## src/rtl/winograd_pkg.sv

```systemverilog
// Shared definitions for the Winograd F(4x4,3x3) input-tile path.
package winograd_pkg;

    localparam int TILE_SIZE       = 6;
    localparam int TILE_STRIDE     = 4;
    localparam int TILE_PAD        = 1;
    localparam int TILE_ELEMS      = TILE_SIZE * TILE_SIZE;
    localparam int TILE_DATA_WIDTH = 16;

    // One 6x6 input tile, indexed [row][col]; shared with tile_transform_unit.
    typedef logic [0:TILE_SIZE-1][0:TILE_SIZE-1][TILE_DATA_WIDTH-1:0] tile_t;

    typedef enum logic [2:0] {
        IDLE,
        FETCH,
        DRAIN,
        PRESENT,
        DONE
    } loader_state_e;

endpackage

```

## src/rtl/winograd_tile_loader_addr_gen.sv

```systemverilog
// tile_addr_gen: walks the 36 element slots of the current tile, flags padded
// slots and produces RAM addresses by accumulation (no multiplier).
module tile_addr_gen
    import winograd_pkg::*;
#(
    parameter int ADDR_WIDTH = 12,
    parameter int DIM_WIDTH  = 7
) (
    input  logic                  clk,
    input  logic                  rst,
    input  logic                  init_i,      // latch frame parameters, rewind to tile (0,0)
    input  logic                  run_i,       // step one element slot
    input  logic                  adv_i,       // move to the next tile in row-major order
    input  logic [ADDR_WIDTH-1:0] base_addr_i,
    input  logic [DIM_WIDTH-1:0]  img_h_i,
    input  logic [DIM_WIDTH-1:0]  img_w_i,
    output logic                  rd_en_o,
    output logic [ADDR_WIDTH-1:0] addr_o,
    output logic [5:0]            slot_idx_o,
    output logic                  last_slot_o,
    output logic [DIM_WIDTH-1:0]  tile_row_o,
    output logic [DIM_WIDTH-1:0]  tile_col_o,
    output logic                  last_tile_o
);

    // Pixel coordinates are carried with the pad added, so they are never negative.
    localparam int PW = DIM_WIDTH + 2;
    localparam int HW = DIM_WIDTH + 1;

    logic [DIM_WIDTH-1:0]  h_q, h_d, w_q, w_d;
    logic [DIM_WIDTH-1:0]  th_q, th_d, tw_q, tw_d;
    logic [DIM_WIDTH-1:0]  tr_q, tr_d, tc_q, tc_d;
    logic [2:0]            i_q, i_d, j_q, j_d;
    logic [5:0]            slot_q, slot_d;
    // Address of pixel (4*tr-1, -1): start of the current tile row band.
    logic [ADDR_WIDTH-1:0] trow_base_q, trow_base_d;
    // Address of the tile origin pixel (4*tr-1, 4*tc-1).
    logic [ADDR_WIDTH-1:0] tile_base_q, tile_base_d;
    // Address of pixel (4*tr-1+i, 4*tc-1): start of the current element row.
    logic [ADDR_WIDTH-1:0] row_addr_q, row_addr_d;

    logic [PW-1:0]         prow, pcol;
    logic                  row_ok, col_ok, last_col;
    logic [HW-1:0]         th_calc, tw_calc;
    logic [ADDR_WIDTH-1:0] band_step, origin0;

    // Bounds check, address and tile-position flags for the current slot.
    always_comb begin
        prow        = {tr_q, 2'b00} + PW'(i_q);
        pcol        = {tc_q, 2'b00} + PW'(j_q);
        row_ok      = (prow >= PW'(TILE_PAD)) && (prow < PW'(h_q) + PW'(TILE_PAD));
        col_ok      = (pcol >= PW'(TILE_PAD)) && (pcol < PW'(w_q) + PW'(TILE_PAD));
        rd_en_o     = run_i && row_ok && col_ok;
        addr_o      = row_addr_q + ADDR_WIDTH'(j_q);
        slot_idx_o  = slot_q;
        last_slot_o = (slot_q == 6'(TILE_ELEMS - 1));
        last_col    = (tc_q == tw_q - DIM_WIDTH'(1));
        last_tile_o = last_col && (tr_q == th_q - DIM_WIDTH'(1));
        tile_row_o  = tr_q;
        tile_col_o  = tc_q;
        th_calc     = ({1'b0, img_h_i} + HW'(TILE_STRIDE - 1)) >> 2;
        tw_calc     = ({1'b0, img_w_i} + HW'(TILE_STRIDE - 1)) >> 2;
        band_step   = ADDR_WIDTH'({w_q, 2'b00});
        origin0     = base_addr_i - ADDR_WIDTH'(img_w_i) - ADDR_WIDTH'(TILE_PAD);
    end

    // Next-state for counters and address accumulators.
    always_comb begin
        h_d         = h_q;
        w_d         = w_q;
        th_d        = th_q;
        tw_d        = tw_q;
        tr_d        = tr_q;
        tc_d        = tc_q;
        i_d         = i_q;
        j_d         = j_q;
        slot_d      = slot_q;
        trow_base_d = trow_base_q;
        tile_base_d = tile_base_q;
        row_addr_d  = row_addr_q;
        if (init_i) begin
            h_d         = img_h_i;
            w_d         = img_w_i;
            th_d        = th_calc[DIM_WIDTH-1:0];
            tw_d        = tw_calc[DIM_WIDTH-1:0];
            tr_d        = '0;
            tc_d        = '0;
            i_d         = '0;
            j_d         = '0;
            slot_d      = '0;
            trow_base_d = origin0;
            tile_base_d = origin0;
            row_addr_d  = origin0;
        end else if (run_i) begin
            if (last_slot_o) begin
                // Rewind so the same tile could be re-walked; adv_i moves it on.
                i_d        = '0;
                j_d        = '0;
                slot_d     = '0;
                row_addr_d = tile_base_q;
            end else begin
                slot_d = slot_q + 6'd1;
                if (j_q == 3'(TILE_SIZE - 1)) begin
                    j_d        = '0;
                    i_d        = i_q + 3'd1;
                    row_addr_d = row_addr_q + ADDR_WIDTH'(w_q);
                end else begin
                    j_d = j_q + 3'd1;
                end
            end
        end else if (adv_i) begin
            if (last_col) begin
                tr_d        = tr_q + DIM_WIDTH'(1);
                tc_d        = '0;
                trow_base_d = trow_base_q + band_step;
                tile_base_d = trow_base_q + band_step;
                row_addr_d  = trow_base_q + band_step;
            end else begin
                tc_d        = tc_q + DIM_WIDTH'(1);
                tile_base_d = tile_base_q + ADDR_WIDTH'(TILE_STRIDE);
                row_addr_d  = tile_base_q + ADDR_WIDTH'(TILE_STRIDE);
            end
        end
    end

    // State registers.
    always_ff @(posedge clk) begin
        if (rst) begin
            h_q         <= '0;
            w_q         <= '0;
            th_q        <= '0;
            tw_q        <= '0;
            tr_q        <= '0;
            tc_q        <= '0;
            i_q         <= '0;
            j_q         <= '0;
            slot_q      <= '0;
            trow_base_q <= '0;
            tile_base_q <= '0;
            row_addr_q  <= '0;
        end else begin
            h_q         <= h_d;
            w_q         <= w_d;
            th_q        <= th_d;
            tw_q        <= tw_d;
            tr_q        <= tr_d;
            tc_q        <= tc_d;
            i_q         <= i_d;
            j_q         <= j_d;
            slot_q      <= slot_d;
            trow_base_q <= trow_base_d;
            tile_base_q <= tile_base_d;
            row_addr_q  <= row_addr_d;
        end
    end

endmodule

```

## src/rtl/winograd_tile_loader.sv

```systemverilog
// winograd_tile_loader: fetches overlapping 6x6 zero-padded tiles (stride 4)
// from a 1-cycle-latency feature-map RAM and hands them out over valid/ready.
module winograd_tile_loader
    import winograd_pkg::*;
#(
    parameter int DATA_WIDTH = 16,
    parameter int ADDR_WIDTH = 12,
    parameter int DIM_WIDTH  = 7
) (
    input  logic                  clk,
    input  logic                  rst,
    input  logic                  start,
    input  logic [ADDR_WIDTH-1:0] base_addr,
    input  logic [DIM_WIDTH-1:0]  img_h,
    input  logic [DIM_WIDTH-1:0]  img_w,
    output logic                  mem_rd_en,
    output logic [ADDR_WIDTH-1:0] mem_addr,
    input  logic [DATA_WIDTH-1:0] mem_rdata,
    output logic [0:TILE_SIZE-1][0:TILE_SIZE-1][DATA_WIDTH-1:0] tile_out,
    output logic                  tile_valid,
    input  logic                  tile_ready,
    output logic [DIM_WIDTH-1:0]  tile_row,
    output logic [DIM_WIDTH-1:0]  tile_col,
    output logic                  last_tile,
    output logic                  busy,
    output logic                  done
);

    loader_state_e         state_q, state_d;

    logic                  ag_init, ag_run, ag_adv;
    logic                  ag_rd_en, ag_last_slot, ag_last_tile;
    logic [ADDR_WIDTH-1:0] ag_addr;
    logic [5:0]            ag_slot;
    logic [DIM_WIDTH-1:0]  ag_row, ag_col;

    // Slot bookkeeping delayed one cycle to line up with the RAM read data.
    logic                  cap_vld_q, cap_vld_d;
    logic                  cap_rd_q, cap_rd_d;
    logic [5:0]            cap_idx_q, cap_idx_d;

    logic [TILE_ELEMS-1:0][DATA_WIDTH-1:0] tile_q;

    tile_addr_gen #(
        .ADDR_WIDTH (ADDR_WIDTH),
        .DIM_WIDTH  (DIM_WIDTH)
    ) u_addr_gen (
        .clk         (clk),
        .rst         (rst),
        .init_i      (ag_init),
        .run_i       (ag_run),
        .adv_i       (ag_adv),
        .base_addr_i (base_addr),
        .img_h_i     (img_h),
        .img_w_i     (img_w),
        .rd_en_o     (ag_rd_en),
        .addr_o      (ag_addr),
        .slot_idx_o  (ag_slot),
        .last_slot_o (ag_last_slot),
        .tile_row_o  (ag_row),
        .tile_col_o  (ag_col),
        .last_tile_o (ag_last_tile)
    );

    // FSM next state and address-generator control.
    always_comb begin
        state_d = state_q;
        ag_init = 1'b0;
        ag_run  = 1'b0;
        ag_adv  = 1'b0;
        case (state_q)
            IDLE: begin
                if (start) begin
                    ag_init = 1'b1;
                    state_d = (img_h == '0 || img_w == '0) ? DONE : FETCH;
                end
            end
            FETCH: begin
                ag_run = 1'b1;
                if (ag_last_slot) state_d = DRAIN;
            end
            DRAIN: begin
                state_d = PRESENT;
            end
            PRESENT: begin
                if (tile_ready) begin
                    if (ag_last_tile) begin
                        state_d = DONE;
                    end else begin
                        ag_adv  = 1'b1;
                        state_d = FETCH;
                    end
                end
            end
            DONE: begin
                state_d = IDLE;
            end
            default: begin
                state_d = IDLE;
            end
        endcase
    end

    // FSM state register.
    always_ff @(posedge clk) begin
        if (rst) state_q <= IDLE;
        else     state_q <= state_d;
    end

    // Next values for the read-data alignment pipeline.
    always_comb begin
        cap_vld_d = ag_run;
        cap_rd_d  = ag_rd_en;
        cap_idx_d = ag_slot;
    end

    // Read-data alignment pipeline registers.
    always_ff @(posedge clk) begin
        if (rst) begin
            cap_vld_q <= 1'b0;
            cap_rd_q  <= 1'b0;
            cap_idx_q <= '0;
        end else begin
            cap_vld_q <= cap_vld_d;
            cap_rd_q  <= cap_rd_d;
            cap_idx_q <= cap_idx_d;
        end
    end

    // Tile register file: padded slots are written as zero.
    always_ff @(posedge clk) begin
        if (rst) begin
            tile_q <= '0;
        end else if (cap_vld_q) begin
            tile_q[cap_idx_q] <= cap_rd_q ? mem_rdata : '0;
        end
    end

    // Present the flat register file as [row][col] and drive status outputs.
    always_comb begin
        tile_out = '0;
        for (int r = 0; r < TILE_SIZE; r++) begin
            for (int c = 0; c < TILE_SIZE; c++) begin
                tile_out[r][c] = tile_q[r*TILE_SIZE + c];
            end
        end
        mem_rd_en  = ag_rd_en;
        mem_addr   = ag_rd_en ? ag_addr : '0;
        tile_valid = (state_q == PRESENT);
        last_tile  = (state_q == PRESENT) && ag_last_tile;
        busy       = (state_q != IDLE);
        done       = (state_q == DONE);
        tile_row   = ag_row;
        tile_col   = ag_col;
    end

endmodule

```

## config.mk

```make
export PLATFORM = asap7
export DESIGN_NAME = winograd_tile_loader
export DESIGN_NICKNAME = d
export VERILOG_FILES = /design/src/rtl/winograd_pkg.sv /design/src/rtl/winograd_tile_loader_addr_gen.sv /design/src/rtl/winograd_tile_loader.sv
export SDC_FILE = /design/constraint.sdc
export NUM_CORES = 1
export LEC_CHECK = 0
export ABC_AREA = 1
export BUFFER_PORTS_ARGS = -buffer_cell BUFx2_ASAP7_75t_R
export CAP_MARGIN = 20
export CORE_ASPECT_RATIO = 1.2
export CORE_UTILIZATION = 55
export CORNER = WC
export DETAILED_ROUTE_END_ITERATION = 16
export GPL_TIMING_DRIVEN = 0
export PLACE_DENSITY = 0.88
export SYNTH_ARGS = -nofsm -noshare
export SYNTH_HDL_FRONTEND = slang
export SYNTH_SLANG_ARGS = --single-unit
```

## constraint.sdc

```tcl
# times in ps, capacitances in fF
create_clock -name clk -period 742 [get_ports clk]
set_clock_uncertainty 20 [all_clocks]
set_input_delay 148.4 -clock clk [delete_from_list [all_inputs] [get_ports clk]]
set_output_delay 148.4 -clock clk [all_outputs]
set_load 1 [all_outputs]
```

Yosys cells after proc, flatten, opt, wreduce, memory -nomap -nowiden
Cells that the tools add are included.
Word-level totals
  bits in registers: 675
  bits in latches: 0
  memory bits (writable): 0
  bits in read-only memories: 0
  bits of input ports: 46
  output and inout port bits: 607
  logic and storage cells: 150
  memories kept: 0
Cells by class
  add/sub/neg operators: 19
  $mul: 0
  divide/modulo/power cells: 0
  $lt $le $gt $ge: 6
  equality and inequality tests: 13
  shift-type cells: 0
  mux-type cells: 35
  bitwise gates (word level): 1
  reduce and logical (&&, ||, !) cells: 24
Operators with widths (number)
  $bwmux W576: 1
  $mux W12: 13
  $demux W16 S6: 1
  $mux W16: 2
  $mux W3: 9
  $add A9 B3 Y9: 2
  $ge A9 B1 Y1 const B: 2
  $lt A9 B9 Y1: 2
  $add A7 B1 Y8 const B: 2
  $add A7 B2 Y8 const B: 2
  $add A7 B1 Y7 const B: 2
  $eq A7 B7 Y1: 2
  $logic_not A7 Y1: 2
  $sub A6 B1 Y7 const B: 2
  $add A12 B3 Y12: 1
  $add A12 B3 Y12 const B: 1
  $add A12 B7 Y12: 1
  $add A12 B9 Y12: 1
  $pmux W3 S4: 1
  $sub A12 B1 Y12 const B: 1
  $sub A12 B7 Y12: 1
  $reduce_and A3 Y1: 3
  $reduce_and A2 Y1: 4
  $logic_and A1 B1 Y1: 7
  20 further kinds: 33

Logic depth before layout (Yosys ltp)
Gate-level depths: netlist of run 1.
  word-level depth: 9
  mapped depth: 14
  depth with buffers taken out: 14

Hierarchy
Synthesis of run 1 repeated with hierarchy kept, for this count alone.
Second synthesis, totals
  cell total of the unflattened synthesis: 4319
  area total of the unflattened synthesis: 529.546 um^2
Modules (own cells, without submodules)
  winograd_tile_loader: instances 1, cells each 3314, area each 415.224 um^2, seq. area each 171.169 um^2
  tile_addr_gen: instances 1, cells each 1005, area each 114.322 um^2, seq. area each 25.661 um^2

Worst setup path before layout of run 1
OpenSTA, ideal clock, no wires.
  path type: reg2out
  start point: register u_addr_gen.tr_q[0], in the netlist u_addr_gen.tile_row_o[0]
  end point: output port mem_addr[0]
  arrival time: 532.7 ps
  required time: 573.6 ps
  setup slack: 40.9 ps
  stages on the path, launching flop included: 15
  buffers on the path: 2
  path through: DFFHQNx1 BUFx2 NOR2x1 NAND2x1 INVx1 NAND2x1 XOR2x2 INVx1 NOR2x1 MAJx2 AOI21x1 AOI21x1 NAND2x1 BUFx3 NOR2x1
On the way
  word-level cells in the longest chain between the ends: 6
  elaborated cells between the ends (all ways): 7
  classes of those cells: add/sub (1); order compare (2); mux (1); reduce/logical (3)
Ends and longest elaborated chain
  start: declaration: line winograd_tile_loader_addr_gen.sv:32  | logic [DIM_WIDTH-1:0] tr_q, tr_d, tc_q, tc_d;
  start signal: assignment: line winograd_tile_loader_addr_gen.sv:146  | tr_q <= tr_d;
  $add A9 B3 Y9 (*): line winograd_tile_loader_addr_gen.sv:49  | prow = {tr_q, 2'b00} + PW'(i_q);
  $ge A9 B1 Y1 / $lt A9 B9 Y1 (equally long branches): line winograd_tile_loader_addr_gen.sv:51  | row_ok = (prow >= PW'(TILE_PAD)) && (prow < PW'(h_q) + PW'(TILE_PAD));
  $logic_and A1 B1 Y1 (*): line winograd_tile_loader_addr_gen.sv:51
  $logic_and A1 B1 Y1 (*) (2 in a row): line winograd_tile_loader_addr_gen.sv:53  | rd_en_o = run_i && row_ok && col_ok;
  $mux W12 (*): line winograd_tile_loader.sv:148  | mem_addr = ag_rd_en ? ag_addr : '0;
  end: declaration: line winograd_tile_loader.sv:17  | output logic [ADDR_WIDTH-1:0] mem_addr,
Every way passes the cells marked *; elsewhere a longest branch is shown, timed or not.

Worst setup path after layout of run 1
  start point: register u_addr_gen.tc_q[1], in the netlist u_addr_gen.tile_col_o[1]
  end point: output port mem_addr[2]
On the way
  word-level cells in the longest chain between the ends: 5
  elaborated cells between the ends (all ways): 6
  classes of those cells: add/sub (1); order compare (2); mux (1); reduce/logical (2)
Ends and longest elaborated chain
  start: declaration: line winograd_tile_loader_addr_gen.sv:32
  start signal: assignment: line winograd_tile_loader_addr_gen.sv:147  | tc_q <= tc_d;
  $add A9 B3 Y9 (*): line winograd_tile_loader_addr_gen.sv:50  | pcol = {tc_q, 2'b00} + PW'(j_q);
  $ge A9 B1 Y1 / $lt A9 B9 Y1 (equally long branches): line winograd_tile_loader_addr_gen.sv:52  | col_ok = (pcol >= PW'(TILE_PAD)) && (pcol < PW'(w_q) + PW'(TILE_PAD));
  $logic_and A1 B1 Y1 (*): line winograd_tile_loader_addr_gen.sv:52
  $logic_and A1 B1 Y1 (*): line winograd_tile_loader_addr_gen.sv:53
  $mux W12 (*): line winograd_tile_loader.sv:148
Marks and branches as above.

==> results.sh, run 1 <==
export IMPL_slew_viol_final=0
export IMPL_slew_limit_headroom_pct=44.2
export IMPL_grt_setup_unrepaired="true"
export IMPL_die_w_um=29.6
export IMPL_yosysSeqAreaShare_pct=39.1
export IMPL_post_dp_cell_area_um2=558
export IMPL_p_leak_nw=9360
export IMPL_drive_gt1_share_pct=48.2
export IMPL_criticalPathCategory="register to output pin"
export IMPL_vdd_drop_max_v=0.00184
export IMPL_syn_area_per_cell_um2=0.116
export IMPL_drt_m2_wl_mm=4.55
export IMPL_drc_errors=0
export IMPL_fill_cells=4374
export IMPL_overflow=0
export IMPL_synth_ff_type="DFFHQNx1"
export IMPL_synthTopCellsByCount="888 x BUFx2, 785 x INVx1, 675 x DFFHQNx1, 636 x AO21x1, 581 x OA211x2"
export IMPL_grt_max_degree=26
export IMPL_clk_latency_ps=140
export IMPL_worst_slew_pin_transition_ps=179
export IMPL_cp_arrival_ps=657
export IMPL_port_buffers=632
export IMPL_p_clk_share_pct=34.2
export IMPL_wirelength_mm=14.3
export IMPL_detailedPlace_worstSlack_ps=-57.2
export IMPL_outcome="finished with violations"
export IMPL_cap_violations=0
export IMPL_timing_rr_end="u_addr_gen.row_addr_q[10]$_SDFFE_PP0P_"
export IMPL_synth_cell_area_um2=503
export IMPL_vias=40400
export IMPL_required_ps=574
export IMPL_power_density_nw_per_um2=3220
export IMPL_synth_distinct_cells=40
export IMPL_p_comb_share_pct=17.3
export IMPL_grt_pass1_vias=34800
export IMPL_drt_wirelength_per_cell_um=2.65
export IMPL_clockBufferDepth=3
export IMPL_die_area_um2=1040
export IMPL_synth_top_area_cell="DFFHQNx1"
export IMPL_n_antenna_cell=0
export IMPL_p_switching_mw=0.508
export IMPL_synthCells=4331
export IMPL_period_share_pct=111
export IMPL_hold_viol=0
export IMPL_worst_slack_ps=-83.1
export IMPL_nets=5098
export IMPL_cp_start_kind="register"
export IMPL_rr_worst_depth=14
export IMPL_core_um2=907
export IMPL_rows=122
export IMPL_r2r_setup_slack_ps=24
export IMPL_place_gp_congestion=0.605
export IMPL_async_flop_share_pct=0
export IMPL_m3_wirelength_mm=6.84
export IMPL_critPathLaunch="u_addr_gen.tile_col_o[1]$_SDFFE_PP0P_"
export IMPL_grt_pass1_wl_mm=20.2
export IMPL_cts_tree="done"
export IMPL_synth_seq_cells=675
export IMPL_ios=653
export IMPL_design_area_um2=580
export IMPL_numCtsBuffers=38
export IMPL_gr_usage_all_layers_pct=15.8
export IMPL_dr_pass1_iters=4
export IMPL_internal_power_mw=1.35
export IMPL_worstPathMaxFanout=5
export IMPL_cts_sinks=675
export IMPL_hold_class="primary input to register"
export IMPL_p_seq_share_pct=48.5
export IMPL_ant_nets=0
export IMPL_initial_core_util_pct=55.5
export IMPL_synthesis_nets=4381
export IMPL_dpl_hpwl_mm=10.7
export IMPL_fin_crit_ps=825
export IMPL_violations="negative setup slack"
export IMPL_crit_end="mem_addr[2]"
export IMPL_synth_top_area_share_pct=39.1
export IMPL_clk_pin_slew_ps=23
export IMPL_avgViaCountPerCell=7.51
export IMPL_die_height_um=35.1
export IMPL_area_growth_pct=15.2
export IMPL_synth_area_leaders="DFFHQNx1 39%, OA211x2 13%, BUFx2 13%, AO21x1 11%, INVx1 6.8%"
export IMPL_endpoint_kind="output pin"
export IMPL_drtIter0Drc=902
export IMPL_wl_m4_mm=2.24
export IMPL_yosysWarningCount=1
export IMPL_swShare_pct=27.2
export IMPL_dr_max_layer_used="M6"
export IMPL_fmax_mhz=1210
export IMPL_cts_max_level=2
export IMPL_r2r_start="u_addr_gen.tile_col_o[1]$_SDFFE_PP0P_"
export IMPL_yosysMostFrequentCell="BUFx2"
export IMPL_setup_viol=13
export IMPL_cts_root_buf="BUFx8"
[worst min-delay path by stage]
stage / startpoint / endpoint / slack (ps) / depth (start not counted)
floorplan: u_addr_gen.slot_idx_o[1]$_SDFFE_PP0P_ / cap_idx_q[1]$_SDFF_PP0_ / 69 / 1
finish: img_h[2] / u_addr_gen.h_q[2]$_SDFFE_PP0P_ / 24 / 2
CTS: img_h[2] / u_addr_gen.h_q[2]$_SDFFE_PP0P_ / 14 / 2
global placement: u_addr_gen.slot_idx_o[5]$_SDFFE_PP0P_ / cap_idx_q[5]$_SDFF_PP0_ / 74 / 1
detailed placement: u_addr_gen.slot_idx_o[5]$_SDFFE_PP0P_ / cap_idx_q[5]$_SDFF_PP0_ / 74 / 1
global route: img_h[2] / u_addr_gen.h_q[2]$_SDFFE_PP0P_ / 13 / 2
[per-stage QoR]
stage                     utilization [%]  instances  TNS, ps  hold slack [ps]  power, mW
final                                63.9       5381    -1049             23.9       1.87
after global routing                 63.9       5381    -1370             13.3       1.91
after CTS                            63.8       5366    -1197             14.0       1.86
after detailed placement             61.6       5269     -548             73.7       1.25
after global placement               61.6       5269     -449             73.8       1.25
after floorplan                         -       4331        0             68.6       1.19
[sequential cells by signal, summed over array words and instances, names as in the netlist]
name / flops
cap_vld_q: 1
u_addr_gen.tile_base_q: 12
u_addr_gen.tw_q: 6
u_addr_gen.tile_row_o: 7
tile_out: 576
u_addr_gen.th_q: 6
u_addr_gen.i_q: 3
cap_rd_q: 1
u_addr_gen.tile_col_o: 7
u_addr_gen.j_q: 3
u_addr_gen.slot_idx_o: 6
u_addr_gen.w_q: 7
u_addr_gen.row_addr_q: 12
cap_idx_q: 6
u_addr_gen.h_q: 7
state_q: 3
u_addr_gen.trow_base_q: 12
[cells by family (layout without fill, tap and decap cells)]
logic type,count (synthesis),in the layout,synth area share (%)
buffers and inverters,1692,2436,20.0
AOI/OAI and AO/OA,1434,1434,29.6
DFF,675,675,39.1
and+or+nand+nor,438,438,8.32
xor gates and xnor gates,82,82,2.61
adders and majority gates,10,10,0.319
[area by class of cell]
| class | instances | area [µm²] | area share, % |
|---|---|---|---|
| multi-input cells | 1964 | 207 | 35.6 |
| flip-flops and latches | 675 | 197 | 33.9 |
| plain buffers | 899 | 66.4 | 11.5 |
| repair buffers | 677 | 49.7 | 8.58 |
| inverters | 793 | 35.0 | 6.03 |
| clock buffers | 59 | 15.0 | 2.59 |
| well taps | 306 | 8.92 | 1.54 |
| clock inverters | 8 | 1.57 | 0.271 |
[metal layers]
metal | vias to the layer above | global-route usage (%)
M7 | - | 0
M2 | 21200 | 34.9
M4 | 555 | 5.29
M5 | 6 | 3.93
M6 | 0 | 0
M3 | 3653 | 32.8
M1 | 15000 | -
[cell usage in the layout (no fill, tap or decap), drive strengths merged]
cell type | synthesis | routed
AND5 | 1 | 1
AO221 | 4 | 4
BUF | 899 | 1635
OAI22 | 6 | 6
OA21 | 36 | 36
OA211 | 581 | 581
CKINVDC | 0 | 3
XNOR2 | 18 | 18
AND2 | 55 | 55
NOR3 | 11 | 11
OA22 | 1 | 1
DFFHQN | 675 | 675
XOR2 | 64 | 64
OR2 | 5 | 5
AND3 | 61 | 61
OR3 | 14 | 14
NAND3 | 27 | 27
AO32 | 8 | 8
AO22 | 19 | 19
OR5 | 1 | 1
OR4 | 3 | 3
OA221 | 1 | 1
AOI22 | 1 | 1
AOI211 | 3 | 3
NAND2 | 135 | 135
AOI21 | 77 | 77
MAJ | 6 | 6
FA | 4 | 4
NOR2 | 118 | 118
INV | 793 | 798
AO21 | 636 | 636
OAI21 | 61 | 61
AND4 | 7 | 7
[critical path, cell delays in order (launching register included)]
cell,delay [ps]
DFFHQNx1,96
BUFx2,50
INVx1,33
XOR2x2,49
OR4x1,58
NOR3x1,25
NAND2x1,22
NAND3x1,30
AOI21x1,33
NAND2x2,37
BUFx6f,38
NOR2x1,16
BUFx3,28
[power by group through the flow]
| stage | Clock (mW) | Sequential (mW) | Combinational (mW) |
|---|---|---|---|
| global route | 0.663 | 0.907 | 0.337 |
| detailed placement | 0 | 0.936 | 0.313 |
| global placement | 0 | 0.935 | 0.310 |
| CTS | 0.638 | 0.907 | 0.317 |
| floorplan | 0 | 0.933 | 0.261 |
| finish | 0.640 | 0.906 | 0.324 |
[timing repair]
item	CTS	global route
resized for setup	40	14
endpoints found under the setup margin	14	14
setup buffers	29	15
hold buffers	0	0
pin swaps	14	14
gates cloned	1	0
Note: power is estimated with default switching activity, not from simulation.
==> run 2: changes to the inputs <==
- CELL_PAD_IN_SITES_DETAIL_PLACEMENT: default -> 1
- CELL_PAD_IN_SITES_GLOBAL_PLACEMENT: default -> 1
- CORE_UTILIZATION: 55 -> 44
- PLACE_DENSITY: 0.88 -> 0.91
==> run 2 against run 1 <==
Net effect: the flow still finishes with violations (negative setup slack); combinational power grew 2%; critical path depth grew 1; register-to-register slack lost 5 ps; largest power group unchanged; highest routed layer unchanged.
==> results.sh, run 2 (same netlist as run 1, synthesis figures left out) <==
export IMPL_avgViaCountPerCell=7.48
export IMPL_worstPathMaxFanout=5
export IMPL_regArea_um2=197
export IMPL_outcome="finished with violations"
export IMPL_die_area_um2=1280
export IMPL_largest_reg_flops=576
export IMPL_clk_latency_ps=144
export IMPL_gr_usage_all_layers_pct=14.4
export IMPL_required_ps=574
export IMPL_vias=40600
export IMPL_setup_viol=13
export IMPL_critPathLaunch="u_addr_gen.tile_row_o[2]$_SDFFE_PP0P_"
export IMPL_initial_core_util_pct=44.5
export IMPL_slew_limit_headroom_pct=36.8
export IMPL_ios=653
export IMPL_m3_wirelength_mm=7.85
export IMPL_rr_worst_depth=15
export IMPL_grt_pass1_wl_mm=22.6
export IMPL_power_density_nw_per_um2=3280
export IMPL_slew_viol_final=0
export IMPL_drive_gt1_share_pct=48.4
export IMPL_cts_root_buf="BUFx8"
export IMPL_drt_wirelength_per_cell_um=2.95
export IMPL_grt_pass1_vias=36700
export IMPL_drt_m2_wl_mm=5.53
export IMPL_hold_class="primary input to register"
export IMPL_timing_rr_end="u_addr_gen.row_addr_q[8]$_SDFFE_PP0P_"
export IMPL_dr_pass1_iters=4
export IMPL_wl_m4_mm=1.93
export IMPL_worstHoldStart="img_h[2]"
export IMPL_cts_sinks=675
export IMPL_fin_crit_ps=835
export IMPL_layout_commonest_cell="BUFx2"
export IMPL_die_height_um=39.1
export IMPL_timing_hold_ws_ps=22.9
export IMPL_wirelength_mm=16.0
export IMPL_cts_max_level=2
export IMPL_grt_setup_unrepaired="true"
export IMPL_area_growth_pct=15.7
export IMPL_p_total_mw=1.91
export IMPL_numCtsBuffers=39
export IMPL_violations="negative setup slack"
export IMPL_fill_cells=8180
export IMPL_layout_cells_most_common_list="1,552 x BUFx2, 773 x INVx1, 674 x DFFHQNx1"
export IMPL_nets=5103
export IMPL_cap_violations=0
export IMPL_endpoint_kind="output pin"
export IMPL_port_buffers=632
export IMPL_vdd_drop_max_v=0.00193
export IMPL_cp_start_kind="register"
export IMPL_r2r_setup_slack_ps=18
export IMPL_final_util_pct=51.4
export IMPL_hold_viol=0
export IMPL_p_leak_nw=9390
export IMPL_place_gp_congestion=0.588
export IMPL_clk_pin_slew_ps=25
export IMPL_n_antenna_cell=0
export IMPL_overflow=0
export IMPL_die_w_um=32.9
export IMPL_r2r_start="u_addr_gen.tile_col_o[0]$_SDFFE_PP0P_"
export IMPL_drc_errors=0
export IMPL_worst_slew_pin_transition_ps=202
export IMPL_dpl_hpwl_mm=12.1
export IMPL_clockBufferDepth=3
export IMPL_hold_buffers=0
export IMPL_dp_cells=5304
export IMPL_criticalPathCategory="register to output pin"
export IMPL_period_share_pct=112
export IMPL_core_um2=1130
export IMPL_final_cells=5423
export IMPL_grt_max_degree=24
export IMPL_ant_nets=0
export IMPL_hold_depth=2
export IMPL_fmax_mhz=1200
export IMPL_rows=136
export IMPL_dr_max_layer_used="M6"
export IMPL_worst_slack_ps=-92.7
export IMPL_holdPathEnd="u_addr_gen.h_q[2]$_SDFFE_PP0P_"
export IMPL_multiInputGateArea_um2=207
export IMPL_drtIter0Drc=853
export IMPL_post_dp_cell_area_um2=559
export IMPL_cts_tree="done"
export IMPL_cp_arrival_ps=666
export IMPL_design_area_um2=583
[run 2: changes by cell type in the layout (fill, tap and decap cells not counted), moves of 2 or more]
cell     before   now
BUFx10       10     6
BUFx4f        4     6
BUFx16f      34    36
INVx2        14    16
INVx1       776   773
BUFx3        21    24
BUFx24        1     3
BUFx2      1547  1552
[run 2: worst max-delay path by stage]
stage / slack, ps / end / depth (start not counted)
after floorplan: 41 / mem_addr[0] / 14
after global placement: -55 / mem_addr[10] / 14
after detailed placement: -71 / mem_addr[3] / 14
after CTS: -104 / mem_addr[3] / 15
after global routing: -133 / mem_addr[0] / 13
final: -93 / mem_addr[0] / 13
[run 2: metal layers]
metal  vias to the layer above  track usage [%]
M7                           -                0
M6                           0                0
M5                           2             3.62
M4                         500             5.04
M3                        2743             30.5
M2                       22300             30.8
M1                       15000                -
[run 2: what timing repair did]
action | CTS | global route
pin swaps | 15 | 18
endpoints found under the setup margin | 14 | 21
cloned | 1 | 0
resized for setup | 49 | 17
setup buffers | 27 | 22
[run 2: area by class of cell]
cell class                      instances  share of cell area [%]
Multi-Input combinational cell       1964                    35.5
Timing Repair Buffer                  682                    8.62
Inverter                              793                    6.01
Sequential cell                       675                    33.8
Tap cell                              341                    1.71
Clock buffer                           65                    2.79
Clock inverter                          5                   0.230
Buffer                                898                    11.4
[run 2: critical path, stage by stage (launching register included)]
cell      delay, ps
DFFHQNx1        101
NOR2x1           36
BUFx3            36
INVx2             9
OR3x1            53
OA21x2           43
OAI21x1          22
AOI211x1         26
NAND3x1          35
AOI21x1          32
NAND2x2          40
BUFx6f           38
NOR2x1           17
BUFx3            30
[run 2: metrics by stage]
| step | TNS [ps] | setup WS (ps) |
|---|---|---|
| after CTS | -1316 | -104 |
| after floorplan | 0 | 40.9 |
| after global routing | -1645 | -133 |
| final | -1135 | -92.7 |
| after detailed placement | -701 | -70.7 |
| after global placement | -534 | -54.9 |
[run 2: power by group]
group          switching (mW)  leakage, nW  total [mW]  internal [mW]
registers              0.0189         1700       0.906          0.886
logic                   0.192         7330       0.330          0.130
clock network           0.309          360       0.672          0.363
total                   0.520         9390        1.91           1.38
==> run 3: changes to the inputs <==
- CORE_ASPECT_RATIO: 1.2 -> 0.8
==> run 3 against run 2 <==
Net effect: the run still ends with negative setup slack unresolved; utilization fell by 0.26 points; clock power fell by 3.6%; wire length rose by 0.43%; maximum frequency increased by 1.1%; cell count is 1.3% lower; global-route usage up 0.062 points; total power down 1.3%; non-clock buffer count down 4; final area fell by 0.59%; setup slack improved by 8.8 ps; die area about the same; largest cell class unchanged.
==> results.sh, run 3 (same netlist as run 1, synthesis figures left out) <==
export IMPL_wirelength_mm=16.1
export IMPL_hold_class="primary input to register"
export IMPL_dp_cells=5241
export IMPL_p_seq_share_pct=48.2
export IMPL_largest_reg_flops=576
export IMPL_numCtsBuffers=39
export IMPL_outcome="finished with violations"
export IMPL_cp_arrival_ps=658
export IMPL_setup_viol=14
export IMPL_cap_violations=0
export IMPL_required_ps=574
export IMPL_gr_usage_all_layers_pct=14.4
export IMPL_die_area_um2=1280
export IMPL_clockBufferDepth=3
export IMPL_initial_core_util_pct=44.5
export IMPL_regArea_um2=197
export IMPL_endpoint_kind="output pin"
export IMPL_port_buffers=632
export IMPL_r2r_start="u_addr_gen.tile_col_o[1]$_SDFFE_PP0P_"
export IMPL_overflow=0
export IMPL_grt_pass1_wl_mm=22.7
export IMPL_fin_crit_ps=826
export IMPL_place_gp_congestion=0.584
export IMPL_cts_root_buf="BUFx8"
export IMPL_n_antenna_cell=0
export IMPL_wl_m4_mm=1.95
export IMPL_layout_cells_most_common_list="1,540 x BUFx2, 773 x INVx1, 674 x DFFHQNx1"
export IMPL_cts_sinks=675
export IMPL_dpl_hpwl_mm=12.1
export IMPL_criticalPathCategory="register to output pin"
export IMPL_ant_nets=0
export IMPL_rows=111
export IMPL_power_density_nw_per_um2=3250
export IMPL_fmax_mhz=1210
export IMPL_p_comb_share_pct=17.4
export IMPL_internal_power_mw=1.36
export IMPL_design_area_um2=579
export IMPL_post_dp_cell_area_um2=558
export IMPL_die_w_um=39.8
export IMPL_detailedPlace_worstSlack_ps=-72.6
export IMPL_drtIter0Drc=935
export IMPL_dr_pass1_iters=5
export IMPL_worstHoldStart="img_h[2]"
export IMPL_swShare_pct=27.5
export IMPL_final_cells=5354
export IMPL_critPathLaunch="u_addr_gen.h_q[2]$_SDFFE_PP0P_"
export IMPL_cp_start_kind="register"
export IMPL_hold_viol=0
export IMPL_drt_m2_wl_mm=5.87
export IMPL_slew_viol_final=0
export IMPL_clk_pin_slew_ps=23
export IMPL_ios=653
export IMPL_avgViaCountPerCell=7.64
export IMPL_area_growth_pct=15.0
export IMPL_clk_latency_ps=142
export IMPL_vdd_drop_max_v=0.00226
export IMPL_worstPathMaxFanout=5
export IMPL_p_clk_share_pct=34.4
export IMPL_core_um2=1130
export IMPL_nets=5099
export IMPL_drive_gt1_share_pct=48.3
export IMPL_period_share_pct=111
export IMPL_cts_max_level=2
export IMPL_fill_cells=8169
export IMPL_drc_errors=0
export IMPL_p_leak_nw=9370
export IMPL_m3_wirelength_mm=7.67
export IMPL_drt_wirelength_per_cell_um=3.00
export IMPL_violations="negative setup slack"
export IMPL_die_height_um=32.3
export IMPL_grt_setup_unrepaired="true"
export IMPL_hold_buffers=0
export IMPL_worst_slack_ps=-83.9
export IMPL_worst_slew_pin_transition_ps=178
export IMPL_cts_tree="done"
export IMPL_p_switching_mw=0.517
export IMPL_multiInputGateArea_um2=206
export IMPL_vias=40900
export IMPL_layout_commonest_cell="BUFx2"
export IMPL_grt_pass1_vias=36600
export IMPL_slew_limit_headroom_pct=44.3
export IMPL_grt_max_degree=24
[run 3: cell types whose count changed in the layout (fill, tap and decap cells not counted), sizes merged]
cell | previous run | this run
CKINVDC | 3 | 1
INV | 795 | 799
BUF | 1645 | 1637
[run 3: worst max-delay path, stage by stage (launching register included)]
cell	delay, ps
DFFHQNx1	79
INVx1	34
NAND2x1	33
OR3x1	62
XOR2x2	63
NOR2x1	19
MAJx2	46
AOI21x1	21
AOI21x1	32
NAND2x2	41
BUFx6f	39
NOR2x1	16
BUFx3	30
[run 3: final timing paths]
path / slack (ps) / endpoint / depth (start not counted)
worst max-delay path: -84 / mem_addr[10] / 12
worst min-delay path: 27 / u_addr_gen.h_q[2]$_SDFFE_PP0P_ / 2
worst max register to register: 23 / u_addr_gen.row_addr_q[11]$_SDFFE_PP0P_ / 15
worst min register to register: 61 / cap_idx_q[1]$_SDFF_PP0_ / 1
[run 3: cell type report]
type	count	share of cell area, %
flip-flops and latches	675	34.0
inverters	793	6.05
multi-input cells	1964	35.6
clock buffers	61	2.66
repair buffers	677	8.62
plain buffers	899	11.5
well taps	278	1.40
clock inverters	7	0.159
[run 3: routing by layer]
layer  vias up  GRT usage [%]
M5           2           2.64
M1       15000              -
M4         522           4.82
M7           -              0
M6           2              0
M2       22600           33.0
M3        2864           29.8
[run 3: power by group through the flow]
| stage | logic, mW | clock network [mW] | registers (mW) |
|---|---|---|---|
| 5_1_grt | 0.342 | 0.673 | 0.908 |
| 3_3_place_gp | 0.315 | 0 | 0.936 |
| 2_1_floorplan | 0.261 | 0 | 0.933 |
| 4_1_cts | 0.325 | 0.649 | 0.907 |
| 3_5_place_dp | 0.320 | 0 | 0.936 |
| 6_report | 0.329 | 0.648 | 0.907 |
[run 3: repair_timing]
action | in CTS | in global routing
cloned | 1 | 0
resized for setup | 54 | 10
pin swaps | 14 | 15
setup buffers | 32 | 12
endpoints found under the setup margin | 14 | 14
[run 3: through the flow]
step / utilization, % / hold slack, ps / power (mW) / TNS [ps]
5_1_grt: 51.2 / 16.9 / 1.92 / -1521
3_3_place_gp: 49.3 / 73.4 / 1.25 / -565
4_1_cts: 51.1 / 15.6 / 1.88 / -1231
3_5_place_dp: 49.3 / 75.0 / 1.26 / -720
2_1_floorplan: - / 68.6 / 1.19 / 0
6_report: 51.2 / 27.4 / 1.88 / -1044
